$ cat config.mk
export PLATFORM = asap7
export DESIGN_NAME = alu_sequencer
export DESIGN_NICKNAME = d
export VERILOG_FILES = /design/src/rtl/alu_pkg.sv /design/src/rtl/full_adder.sv /design/src/rtl/alu_sequencer.sv
export SDC_FILE = /design/constraint.sdc
export NUM_CORES = 1
export LEC_CHECK = 0
export ABC_AREA = 1
export BUFFER_PORTS_ARGS = -buffer_cell BUFx3_ASAP7_75t_R
export CAP_MARGIN = 20
export CORE_MARGIN = 3
export CORE_UTILIZATION = 30
export CORNER = BC
export DETAILED_ROUTE_END_ITERATION = 10
export PLACE_DENSITY_LB_ADDON = 0.2
export SYNTH_ARGS = -nofsm -noshare
export SYNTH_HDL_FRONTEND = slang
export SYNTH_SLANG_ARGS = --single-unit
export TNS_END_PERCENT = 5
$ cat constraint.sdc
# times in ps, capacitances in fF
create_clock -name clk -period 540 [get_ports clk]
set_input_delay 135 -clock clk [delete_from_list [all_inputs] [get_ports clk]]
set_output_delay 135 -clock clk [all_outputs]
set_load 5 [all_outputs]
$ cat src/rtl/alu_pkg.sv
// alu_pkg: opcodes, sequencer states and flag bit positions shared by the ALU and its sequencer
package alu_pkg;
    localparam logic [3:0] OP_ADD  = 4'd0;
    localparam logic [3:0] OP_SUB  = 4'd1;
    localparam logic [3:0] OP_AND  = 4'd2;
    localparam logic [3:0] OP_OR   = 4'd3;
    localparam logic [3:0] OP_XOR  = 4'd4;
    localparam logic [3:0] OP_NOT  = 4'd5;
    localparam logic [3:0] OP_LAND = 4'd6;
    localparam logic [3:0] OP_LOR  = 4'd7;
    localparam logic [3:0] OP_LXOR = 4'd8;
    localparam logic [3:0] OP_LNOT = 4'd9;
    localparam int FLAG_Z = 3;
    localparam int FLAG_C = 2;
    localparam int FLAG_V = 1;
    localparam int FLAG_N = 0;
    typedef enum logic [1:0] {S_IDLE, S_LO, S_HI, S_RESP} state_t;
endpackage

$ cat src/rtl/full_adder.sv
// full_adder: combinational 8-bit ALU; SUB computes a-b-cin with carry meaning borrow
module full_adder
    import alu_pkg::*;
(
    input  logic [7:0] a,
    input  logic [7:0] b,
    input  logic [3:0] opcode,
    input  logic       cin,
    output logic [7:0] result,
    output logic       zero,
    output logic       carry,
    output logic       overflow,
    output logic       negative
);
    logic [8:0] sum, dif;
    always_comb begin
        sum = {1'b0, a} + {1'b0, b} + {8'h00, cin};
        dif = {1'b0, a} - {1'b0, b} - {8'h00, cin};
        case (opcode)
            OP_ADD:  result = sum[7:0];
            OP_SUB:  result = dif[7:0];
            OP_AND:  result = a & b;
            OP_OR:   result = a | b;
            OP_XOR:  result = a ^ b;
            OP_NOT:  result = ~a;
            OP_LAND: result = {7'h00, |a && |b};
            OP_LOR:  result = {7'h00, |a || |b};
            OP_LXOR: result = {7'h00, |a ^ |b};
            OP_LNOT: result = {7'h00, ~|a};
            default: result = 8'h00;
        endcase
        carry    = opcode == OP_ADD ? sum[8] : opcode == OP_SUB ? dif[8] : 1'b0;
        overflow = opcode == OP_ADD ? (a[7] == b[7]) && (result[7] != a[7]) :
                   opcode == OP_SUB ? (a[7] != b[7]) && (result[7] != a[7]) : 1'b0;
        zero     = result == 8'h00;
        negative = result[7];
    end
endmodule

$ cat src/rtl/alu_sequencer.sv
// alu_sequencer: runs 8-bit or chained 16-bit (ADD/SUB) ops on one ALU with a valid/ready handshake
module alu_sequencer
    import alu_pkg::*;
#(
    parameter int NUM_OPS = 10
) (
    input  logic        clk,
    input  logic        rst_n,
    input  logic        req_valid,
    output logic        req_ready,
    input  logic [3:0]  req_op,
    input  logic        req_wide,
    input  logic        req_use_c,
    input  logic [15:0] req_a,
    input  logic [15:0] req_b,
    output logic        resp_valid,
    input  logic        resp_ready,
    output logic [15:0] resp_result,
    output logic        resp_err,
    output logic [3:0]  flags_q
);
    state_t      state_q;
    logic [3:0]  op_q;
    logic        wide_q, use_c_q, lo_c_q;
    logic [15:0] a_q, b_q;
    logic [7:0]  lo_q;
    logic [7:0]  alu_a, alu_b, alu_r;
    logic [3:0]  alu_op;
    logic        alu_cin, alu_z, alu_c, alu_v, alu_n, illegal_d;

    assign req_ready = state_q == S_IDLE;
    assign illegal_d = 32'(req_op) >= NUM_OPS || (req_wide && req_op != OP_ADD && req_op != OP_SUB);

    // ALU sees zeros outside the two active passes
    always_comb begin
        alu_a   = state_q == S_LO ? a_q[7:0] : state_q == S_HI ? a_q[15:8] : 8'h00;
        alu_b   = state_q == S_LO ? b_q[7:0] : state_q == S_HI ? b_q[15:8] : 8'h00;
        alu_op  = state_q == S_LO || state_q == S_HI ? op_q : OP_ADD;
        alu_cin = state_q == S_LO ? use_c_q & flags_q[FLAG_C] : state_q == S_HI ? lo_c_q : 1'b0;
    end

    full_adder u_alu (
        .a(alu_a), .b(alu_b), .opcode(alu_op), .cin(alu_cin),
        .result(alu_r), .zero(alu_z), .carry(alu_c), .overflow(alu_v), .negative(alu_n)
    );

    always_ff @(posedge clk) begin
        if (!rst_n) begin
            state_q     <= S_IDLE;
            op_q        <= '0;
            wide_q      <= 1'b0;
            use_c_q     <= 1'b0;
            a_q         <= '0;
            b_q         <= '0;
            lo_q        <= '0;
            lo_c_q      <= 1'b0;
            flags_q     <= '0;
            resp_valid  <= 1'b0;
            resp_err    <= 1'b0;
            resp_result <= '0;
        end else begin
            case (state_q)
                S_IDLE: if (req_valid) begin
                    op_q    <= req_op;
                    wide_q  <= req_wide;
                    use_c_q <= req_use_c;
                    a_q     <= req_a;
                    b_q     <= req_b;
                    if (illegal_d) begin
                        state_q     <= S_RESP;
                        resp_valid  <= 1'b1;
                        resp_err    <= 1'b1;
                        resp_result <= '0;
                    end else begin
                        state_q <= S_LO;
                    end
                end
                S_LO: if (wide_q) begin
                    lo_q    <= alu_r;
                    lo_c_q  <= alu_c;
                    state_q <= S_HI;
                end else begin
                    resp_result <= {8'h00, alu_r};
                    flags_q     <= {alu_z, alu_c, alu_v, alu_n};
                    resp_valid  <= 1'b1;
                    resp_err    <= 1'b0;
                    state_q     <= S_RESP;
                end
                S_HI: begin
                    resp_result <= {alu_r, lo_q};
                    flags_q     <= {alu_z && lo_q == 8'h00, alu_c, alu_v, alu_n};
                    resp_valid  <= 1'b1;
                    resp_err    <= 1'b0;
                    state_q     <= S_RESP;
                end
                default: if (resp_ready) begin
                    resp_valid <= 1'b0;
                    state_q    <= S_IDLE;
                end
            endcase
        end
    end
endmodule

==> impl_metrics.toml, run 1 <==
[power_and_ir_drop]
power_density_nw_per_um2 = 8250
leakage_nw = 57.6
irDropWorstVdd_uv = 2070
total_power_mw = 0.711

[final_layout]
area_growth_pct = 10.3
final_nets = 760
drive_above_1_share_pct = 31.3
diodes = 0
n_fill_cell = 1235

[synthesis]
synth_comb_area_leader = "simple AND/OR/NAND/NOR gates"
yosysTopAreaCell = "DFFHQNx1"
synth_fp_nets = 717
yosys.area_share.simple_pct = 34.6
yosys_warnings = 1
synthXorXnorAreaFrac_pct = 2.09
ys_ff_latch = 71
syn_avg_cell_area_um2 = 0.117
synth_top_area_share_pct = 26.5
post_synth_fa_ha_maj_area_fraction_pct = 1.83
yosysUniqueCellTypes = 41
yosysSeqAreaShare_pct = 26.5
netlist_area_um2 = 78.1
synth_area_leaders = "DFFHQNx1 (27%), NOR2x1 (7.4%), NAND2x1 (6.6%), INVx1 (5.9%), AO21x1 (4.9%)"
postSynthCellCount = 668
synth_compound_area_share_pct = 24.0

[critical_path]
crit_chain = "BUFx3, INVx6, NOR2x2, AO22x1, INVx1, FAx1, OA21x2, OAI21x1, FAx1, NAND2x1, AND2x2, OA21x2, NOR2x1, NAND2x1, NOR2x1, NAND2x1, NOR2x1, NAND3x1, AOI21x1"
r2r-end = "flags_q[3]$_SDFFE_PN0P_"
crit_required_ps = 585
crit_arrival_ps = 482
cp.depth = 19
cp-start-kind = "flip-flop"
r2r_slack_ps = 103
cpLargestDelayFamily = "simple AND/OR/NAND/NOR gates"
reg2reg_depth = 19
crit_fanout = 42
cp-end-kind = "flip-flop"
critPathBufInv = 3
slowest_stage = "NOR2x2"
worstSetupPathType = "flip-flop to flip-flop"
cpPeakStageDelay_ps = 37
reg2reg_from = "state_q[1]$_SDFFE_PN0P_"

[clock_tree]
clock_sinks = 71
ctsResizeCount = 0
clock_path_buffers = 2
cts_tree = "built"
postCtsHoldBufs = 0
clkLatencyLatePin_ps = 49
ctsHtreeMaxLevel = 3
clk_pin_slew_ps = 18
clockRootBuffer = "BUFx4"
cts_buffers = 9
cts_setup_buffers = 0

[drt]
dr_wl_m3_um = 920
ant_nets = 0
wl_m4_um = 174
drc = 0
drt-m2-wl_um = 767
vias = 5646
drt-total-wl_mm = 1.93
first_pass_iters = 4
viasPerCell = 6.79
initialDrtViolationCount = 138
wl_per_cell_um = 2.32

[timing]
slew_headroom_pct = 59.2
tightest_slew_ps = 131
fmax_mhz = 2290
setup_viol = 0
rsz0062_at_grt = "no"
timing.final.hold_violations = 0
period_share_pct = 80.9
tns_ps = 0
skew_ps = 3.52
fin_crit_ps = 437
drv_slew = 0

[min_path]
min_to = "lo_c_q$_SDFFE_PN0P_"
hold_path.startpoint = "lo_c_q$_SDFFE_PN0P_"
worstHoldPathCells = 2
hold_class = "flip-flop to flip-flop"

[floorplan]
rows = 58
start_util_pct = 31.0
die_h_um = 22.1
die_x_um = 22.1
core_area_um2 = 252
io_pins = 65
design.die.area_um2 = 490

[global_route]
busiest_layer = "M2"
grtUsagem4_pct = 2.18
use_m2_pct = 10.7
grt_overflow = 0
grt_usage_pct = 4.84
grt_pass1_vias = 5362
use_m3_pct = 9.53
grt_max_degree = 64
grt_pass1_wl_mm = 3.00

[place]
portBuffers = 64
dp_hpwl_mm = 1.57
gp_congestion = 0.559

[job]
maxCapViolCount = 0

[status]
outcome = "finished, final reports clean"
-- how the worst max path moves through the flow --
stage                                    to  slack (ps)               startpoint
global route        flags_q[3]$_SDFFE_PN0P_          86  state_q[1]$_SDFFE_PN0P_
floorplan           flags_q[3]$_SDFFE_PN0P_         157  state_q[1]$_SDFFE_PN0P_
global placement    flags_q[3]$_SDFFE_PN0P_         116  state_q[1]$_SDFFE_PN0P_
finish              flags_q[3]$_SDFFE_PN0P_         103  state_q[1]$_SDFFE_PN0P_
detailed placement  flags_q[3]$_SDFFE_PN0P_         110  state_q[1]$_SDFFE_PN0P_
CTS                 flags_q[3]$_SDFFE_PN0P_         113  state_q[1]$_SDFFE_PN0P_
-- cell usage after synthesis, drive strengths merged --
cell,n
AND2,44
AND3,11
AND4,2
AO21,45
AO22,10
AO32,9
AOI21,23
AOI22,4
AOI221,1
BUF,35
DFFHQN,71
FA,7
INV,112
NAND2,68
NAND3,8
NOR2,80
NOR3,17
OA21,22
OA211,30
OA22,1
OAI21,20
OAI22,5
OR2,3
OR3,2
OR4,28
XNOR2,1
XOR2,9
-- worst min-delay path, stage by stage (launching register included) --
cell and delay [ps]:
DFFHQNx1 38, AO21x1 15, AOI21x1 6
-- state kept, by name, summed over array words and instances, names as in the netlist --
register     count
resp_valid       1
a_q             16
b_q             16
use_c_q          1
flags_q          4
lo_c_q           1
lo_q             8
state_q          2
op_q             4
resp_err         1
resp_result     16
wide_q           1
-- metrics by stage --
stage          instance area, um^2  util (%)  hold WS [ps]  worst slack, ps  std cells
6_report                      86.2      34.2          45.7              103        831
5_1_grt                       86.2      34.2          48.6             86.5        831
2_1_floorplan                 78.1         -          44.2              157        668
4_1_cts                       86.2      34.2          46.0              113        831
3_5_place_dp                  83.8      33.3          45.6              110        816
3_3_place_gp                  83.8      33.3          45.4              116        816
-- placed cells by master, fill, tap and decap left out, drive strengths merged --
cell type / count
AO22: 10
NAND2: 68
OA22: 1
OA211: 30
INV: 114
OR4: 28
NAND3: 8
AND3: 11
AND4: 2
AND2: 44
XNOR2: 1
FA: 7
XOR2: 9
AOI21: 23
AOI22: 4
OAI22: 5
OAI21: 20
NOR2: 80
OA21: 22
AO21: 45
NOR3: 17
AOI221: 1
OR2: 3
OR3: 2
BUF: 80
AO32: 9
DFFHQN: 71
-- area by class of cell --
| type | count | area, um^2 | area share (%) |
|---|---|---|---|
| well taps | 116 | 3.38 | 3.93 |
| repair buffers | 67 | 5.86 | 6.80 |
| flip-flops and latches | 71 | 20.7 | 24.0 |
| clock buffers | 13 | 2.14 | 2.49 |
| clock inverters | 2 | 0.175 | 0.203 |
| multi-input cells | 450 | 48.8 | 56.6 |
| inverters | 112 | 5.10 | 5.92 |
-- power by group --
group | leakage, nW | total [mW] | internal (mW) | switching [mW]
Sequential | 11.6 | 0.239 | 0.227 | 0.0121
Combinational | 43.9 | 0.288 | 0.109 | 0.179
Clock | 2.04 | 0.184 | 0.108 | 0.0764
Total | 57.6 | 0.711 | 0.444 | 0.267
-- kinds of logic (layout without fill, tap and decap cells) --
kind of cell               after synthesis  in the layout
and+or+nand+nor                        263            263
adders and majority gates                7              7
buffers and inverters                  147            194
xor gates and xnor gates                10             10
DFF                                     71             71
AOI/OAI and AO/OA                      170            170
-- per-layer routing --
metal	vias up	part of all wire (%)
M1	2263	-
M2	3076	40
M3	243	48
M4	62	9.0
M5	2	3.2
M6	0	0
M7	-	0
Note: power is estimated with default switching activity, not from simulation.
==> inputs of run 2 (changes only) <==
==> constraint.sdc (replaced) <==
# times in ps, capacitances in fF
create_clock -name clk -period 405 [get_ports clk]
set_input_delay 101.25 -clock clk [delete_from_list [all_inputs] [get_ports clk]]
set_output_delay 101.25 -clock clk [all_outputs]
set_load 5 [all_outputs]
==> run 2 against run 1 <==
Against the previous run:
- worst setup slack worse by 86 ps
- power is 40% higher
- core utilization increased by 0.44 points
- global-route usage decreased by 0.075 points
- critical path depth is 3 lower
- register-to-register slack got worse by 86 ps
- routed wire length increased by 0.10%
- combinational power rose by 34%
- critical path type unchanged
- critical endpoint is now flags_q[1]$_SDFFE_PN0P_
- largest cell class unchanged
==> impl_metrics.toml, run 2 (synthesized netlist as in run 1, its figures left out) <==
[place]
dp_slack_ps = 12.2
gp_congestion = 0.582
dpl_cell_area_um2 = 84.5
portBuffers = 64
placed_cells = 823
dp_hpwl_mm = 1.57

[final_layout]
n_fill_cell = 1215
drive_above_1_share_pct = 32.2
diodes = 0
final_cells = 839
top_regs = "a_q (16), b_q (16), resp_result (16)"
final_nets = 767
finalInstanceArea_um2 = 87.3
layout_common_cells = "INVx1 (105), BUFx3 (74), DFFHQNx1 (70)"
area_growth_pct = 11.7
final_common_cell = "INVx1"

[critical_path]
crit_required_ps = 441
worstSetupPathType = "flip-flop to flip-flop"
reg2reg_from = "state_q[1]$_SDFFE_PN0P_"
cpLargestDelayFamily = "simple AND/OR/NAND/NOR gates"
cp-start-kind = "flip-flop"
r2r-end = "flags_q[1]$_SDFFE_PN0P_"
reg2reg_depth = 16
r2r_slack_ps = 17
slowest_stage = "DFFHQNx1"
critPathBufInv = 3
crit_arrival_ps = 424
cp.depth = 16
crit_chain = "INVx6, BUFx3, NAND2x2, BUFx3, NOR2x2, NOR2x2, XOR2x2, XNOR2x1, NOR2x2, NAND3x1, NAND3x1, AOI21x1, NOR3x2, AOI21x1, NAND2x1, AOI21x1"
cp-end-kind = "flip-flop"
crit_fanout = 41
cpPeakStageDelay_ps = 58

[status]
outcome = "finished, final reports clean"

[clock_tree]
clk_pin_slew_ps = 18
cts_setup_buffers = 0
cts_buffers = 9
cts_tree = "built"
clockRootBuffer = "BUFx4"
ctsHtreeMaxLevel = 3
ctsResizeCount = 0
clock_path_buffers = 2
clkLatencyLatePin_ps = 49
postCtsHoldBufs = 0
clock_sinks = 71

[drt]
drt-m2-wl_um = 761
viasPerCell = 6.73
drc = 0
dr_wl_m3_um = 923
drt-total-wl_mm = 1.93
top_layer = "M5"
initialDrtViolationCount = 97
wl_per_cell_um = 2.30
first_pass_iters = 4
wl_m4_um = 176
vias = 5643
ant_nets = 0

[timing]
fin_ws_ps = 17.3
skew_ps = 3.64
drv_slew = 0
fmax_mhz = 2580
period_share_pct = 95.7
fin_crit_ps = 388
rsz0062_at_grt = "no"
timing.final.hold_violations = 0
slew_headroom_pct = 57.9
tns_ps = 0
setup_viol = 0
tightest_slew_ps = 135

[global_route]
grt_max_degree = 64
grt_overflow = 0
grt_pass1_vias = 5326
grt_pass1_wl_mm = 2.94
grt_usage_pct = 4.77

[floorplan]
core_area_um2 = 252
die_h_um = 22.1
io_pins = 65
rows = 58
start_util_pct = 31.0
die_x_um = 22.1
design.die.area_um2 = 490

[min_path]
worstHoldPathCells = 2
min_to = "flags_q[2]$_SDFFE_PN0P_"
hold_class = "flip-flop to flip-flop"
hold_path.startpoint = "flags_q[2]$_SDFFE_PN0P_"

[power_and_ir_drop]
irDropWorstVdd_uv = 3280
power_density_nw_per_um2 = 11400
leakage_nw = 58.6

[job]
maxCapViolCount = 0
## run 2: worst max-delay path by stage
stage	startpoint	endpoint
2_1_floorplan	state_q[1]$_SDFFE_PN0P_	flags_q[3]$_SDFFE_PN0P_
3_3_place_gp	state_q[0]$_SDFFE_PN0P_	flags_q[3]$_SDFFE_PN0P_
3_5_place_dp	state_q[0]$_SDFFE_PN0P_	flags_q[3]$_SDFFE_PN0P_
4_1_cts	state_q[1]$_SDFFE_PN0P_	flags_q[1]$_SDFFE_PN0P_
5_1_grt	state_q[1]$_SDFFE_PN0P_	flags_q[1]$_SDFFE_PN0P_
6_report	state_q[1]$_SDFFE_PN0P_	flags_q[1]$_SDFFE_PN0P_
## run 2: report_power, final
part / switching, mW / leakage, nW / internal (mW)
logic: 0.237 / 44.5 / 0.149
registers: 0.0186 / 11.6 / 0.302
clock network: 0.110 / 2.55 / 0.178
## run 2: metrics by stage
step | util, % | total power [mW] | hold WS (ps)
finish | 34.6 | 0.995 | 46.4
detailed placement | 33.5 | 0.719 | 46.1
CTS | 34.6 | 1.00 | 46.6
floorplan | - | 0.673 | 44.2
global placement | 33.5 | 0.717 | 45.1
global route | 34.6 | 1.03 | 48.6
## run 2: per-layer routing
metal  global-route usage, %  vias up
M1                         -     2279
M2                      10.3     3044
M3                      9.46      255
M4                      2.17       65
M5                      1.19        0
M6                         0        0
M7                         0        -
## run 2: worst reg2reg max path, stage by stage (launching register included)
cell and delay (ps):
DFFHQNx1 58, INVx6 9, BUFx3 39, NAND2x2 40, BUFx3 29, NOR2x2 14, NOR2x2 15, XOR2x2 38
XNOR2x1 25, NOR2x2 14, NAND3x1 13, NAND3x1 12, AOI21x1 19, NOR3x2 20, AOI21x1 13, NAND2x1 8
AOI21x1 9
## run 2: area by class of cell
class	instances	area, um^2	area share, %
Clock inverter	2	0.219	0.251
Clock buffer	14	2.58	2.96
Tap cell	116	3.38	3.88
Multi-Input combinational cell	450	48.8	55.9
Sequential cell	71	20.7	23.7
Inverter	112	5.10	5.85
Timing Repair Buffer	74	6.47	7.42
==> inputs of run 3 (changes only) <==
--- a/config.mk
+++ b/config.mk
@@ -8,6 +8,8 @@
 export ABC_AREA = 1
 export BUFFER_PORTS_ARGS = -buffer_cell BUFx3_ASAP7_75t_R
 export CAP_MARGIN = 20
+export CELL_PAD_IN_SITES_DETAIL_PLACEMENT = 2
+export CELL_PAD_IN_SITES_GLOBAL_PLACEMENT = 2
 export CORE_MARGIN = 3
 export CORE_UTILIZATION = 30
 export CORNER = BC
==> run 3 against run 2 <==
Against the previous run:
- power decreased by 3.3%
- core utilization barely moved
- highest routed layer unchanged
- sequential cell count unchanged
- routed wire length is 11% higher
- global-route usage increased by 0.49 points
==> impl_metrics.toml, run 3 (synthesized netlist as in run 1, its figures left out) <==
[final_layout]
top_regs = "a_q (16), b_q (16), resp_result (16)"
layout_common_cells = "INVx1 (105), BUFx3 (78), DFFHQNx1 (71)"
drive_above_1_share_pct = 32.5
diodes = 0
final_common_cell = "INVx1"
utilization_pct = 34.6
n_fill_cell = 1512
final_nets = 771
finalInstanceArea_um2 = 87.2
multiInputGateArea_um2 = 48.8
regArea_um2 = 20.7
area_growth_pct = 11.6

[timing]
fmax_mhz = 2580
tns_ps = 0
skew_ps = 4.05
fin_crit_ps = 388
drv_slew = 0
setup_viol = 0
hold_ws_ps = 46.7
timing.final.hold_violations = 0
rsz0062_at_grt = "no"
fin_ws_ps = 16.8
slew_headroom_pct = 62.7
period_share_pct = 95.9
tightest_slew_ps = 119

[power_and_ir_drop]
leakage_nw = 58.4
sw_frac_of_total_pct = 37.8
power_density_nw_per_um2 = 11000
irDropWorstVdd_uv = 2950
p_seq_share_pct = 33.4
p_sw_mw = 0.364
combPwrFrac_pct = 40.7
p_int_mw = 0.598
p_clk_share_pct = 25.9

[clock_tree]
cts_buffers = 9
clkLatencyLatePin_ps = 49
clockRootBuffer = "BUFx4"
ctsResizeCount = 0
clock_path_buffers = 2
cts_tree = "built"
clock_sinks = 71
ctsHtreeMaxLevel = 3
clk_pin_slew_ps = 18

[place]
gp_congestion = 0.572
dp_hpwl_mm = 1.76
dp_slack_ps = 14.7
dpl_cell_area_um2 = 84.6
portBuffers = 64

[critical_path]
crit_arrival_ps = 423
worstSetupPathType = "flip-flop to flip-flop"
reg2reg_depth = 16
reg2reg_from = "state_q[1]$_SDFFE_PN0P_"
cp-end-kind = "flip-flop"
crit_fanout = 41
r2r_slack_ps = 17
r2r-end = "flags_q[1]$_SDFFE_PN0P_"
cp-start-kind = "flip-flop"
crit_required_ps = 440

[drt]
top_layer = "M5"
ant_nets = 0
vias = 5711
viasPerCell = 6.77
wl_m4_um = 154
first_pass_iters = 4
initialDrtViolationCount = 152
drt-m2-wl_um = 896
drc = 0
drt-total-wl_mm = 2.14
wl_per_cell_um = 2.53
dr_wl_m3_mm = 1.03

[global_route]
grt_pass1_vias = 5782
grt_overflow = 0
grt_max_degree = 64
grt_usage_pct = 5.26
grt_pass1_wl_mm = 3.24

[floorplan]
die_h_um = 22.1
core_area_um2 = 252
rows = 58
start_util_pct = 31.0
design.die.area_um2 = 490
die_x_um = 22.1
io_pins = 65

[min_path]
worstHoldPathCells = 2
hold_path.startpoint = "flags_q[2]$_SDFFE_PN0P_"
hold_class = "flip-flop to flip-flop"
min_to = "flags_q[2]$_SDFFE_PN0P_"

[status]
outcome = "finished, final reports clean"

[job]
maxCapViolCount = 0
[run 3: cell types whose count changed in the layout (fill, tap and decap cells not counted), sizes merged]
| cell | previous run | this run |
|---|---|---|
| BUF | 88 | 92 |
[run 3: stage by stage]
step / std cells / total power [mW]
2_1_floorplan: 668 / 0.673
5_1_grt: 843 / 0.993
3_3_place_gp: 825 / 0.722
4_1_cts: 841 / 0.969
6_report: 843 / 0.962
3_5_place_dp: 825 / 0.725
[run 3: how the worst max path moves through the flow]
stage | from | end | slack, ps
finish | state_q[1]$_SDFFE_PN0P_ | flags_q[1]$_SDFFE_PN0P_ | 17
global route | state_q[1]$_SDFFE_PN0P_ | flags_q[1]$_SDFFE_PN0P_ | 6
CTS | state_q[1]$_SDFFE_PN0P_ | flags_q[1]$_SDFFE_PN0P_ | 12
detailed placement | state_q[1]$_SDFFE_PN0P_ | flags_q[3]$_SDFFE_PN0P_ | 15
global placement | state_q[1]$_SDFFE_PN0P_ | flags_q[3]$_SDFFE_PN0P_ | 17
floorplan | state_q[1]$_SDFFE_PN0P_ | flags_q[3]$_SDFFE_PN0P_ | 22
[run 3: worst max-delay path, cell delays in order (launching register included)]
cell      delay (ps)
DFFHQNx1          58
INVx6              9
BUFx3             42
NAND2x2           29
BUFx3             26
NOR2x2            12
NOR2x2            15
XOR2x2            37
XNOR2x1           24
NOR2x2            14
NAND3x1           13
NAND3x1           12
AOI21x1           19
NOR3x2            20
AOI21x1           14
NAND2x1            9
AOI21x1            9
[run 3: layout make-up]
cell class              instances  share of cell area, %
clock inverters                 2                  0.201
flip-flops and latches         71                   23.8
well taps                     116                   3.88
multi-input cells             450                   56.0
inverters                     112                   5.85
repair buffers                 78                   7.83
clock buffers                  14                   2.49
[run 3: per-layer routing]
metal,vias to the layer above,global-route usage [%]
M7,-,0
M5,0,1.29
M1,2286,-
M4,50,2.14
M3,171,10.6
M6,0,0
M2,3204,11.5
[run 3: power by group through the flow]
stage          Clock (mW)  Sequential [mW]  Combinational (mW)
6_report            0.249            0.321               0.391
3_5_place_dp            0            0.332               0.394
2_1_floorplan           0            0.329               0.344
4_1_cts             0.253            0.322               0.394
5_1_grt             0.259            0.323               0.411
3_3_place_gp            0            0.332               0.390
[run 3: timing repair]
item	4_1_cts	5_1_grt
hold buffers	0	0
setup buffers	0	2
endpoints found under the setup margin	0	1
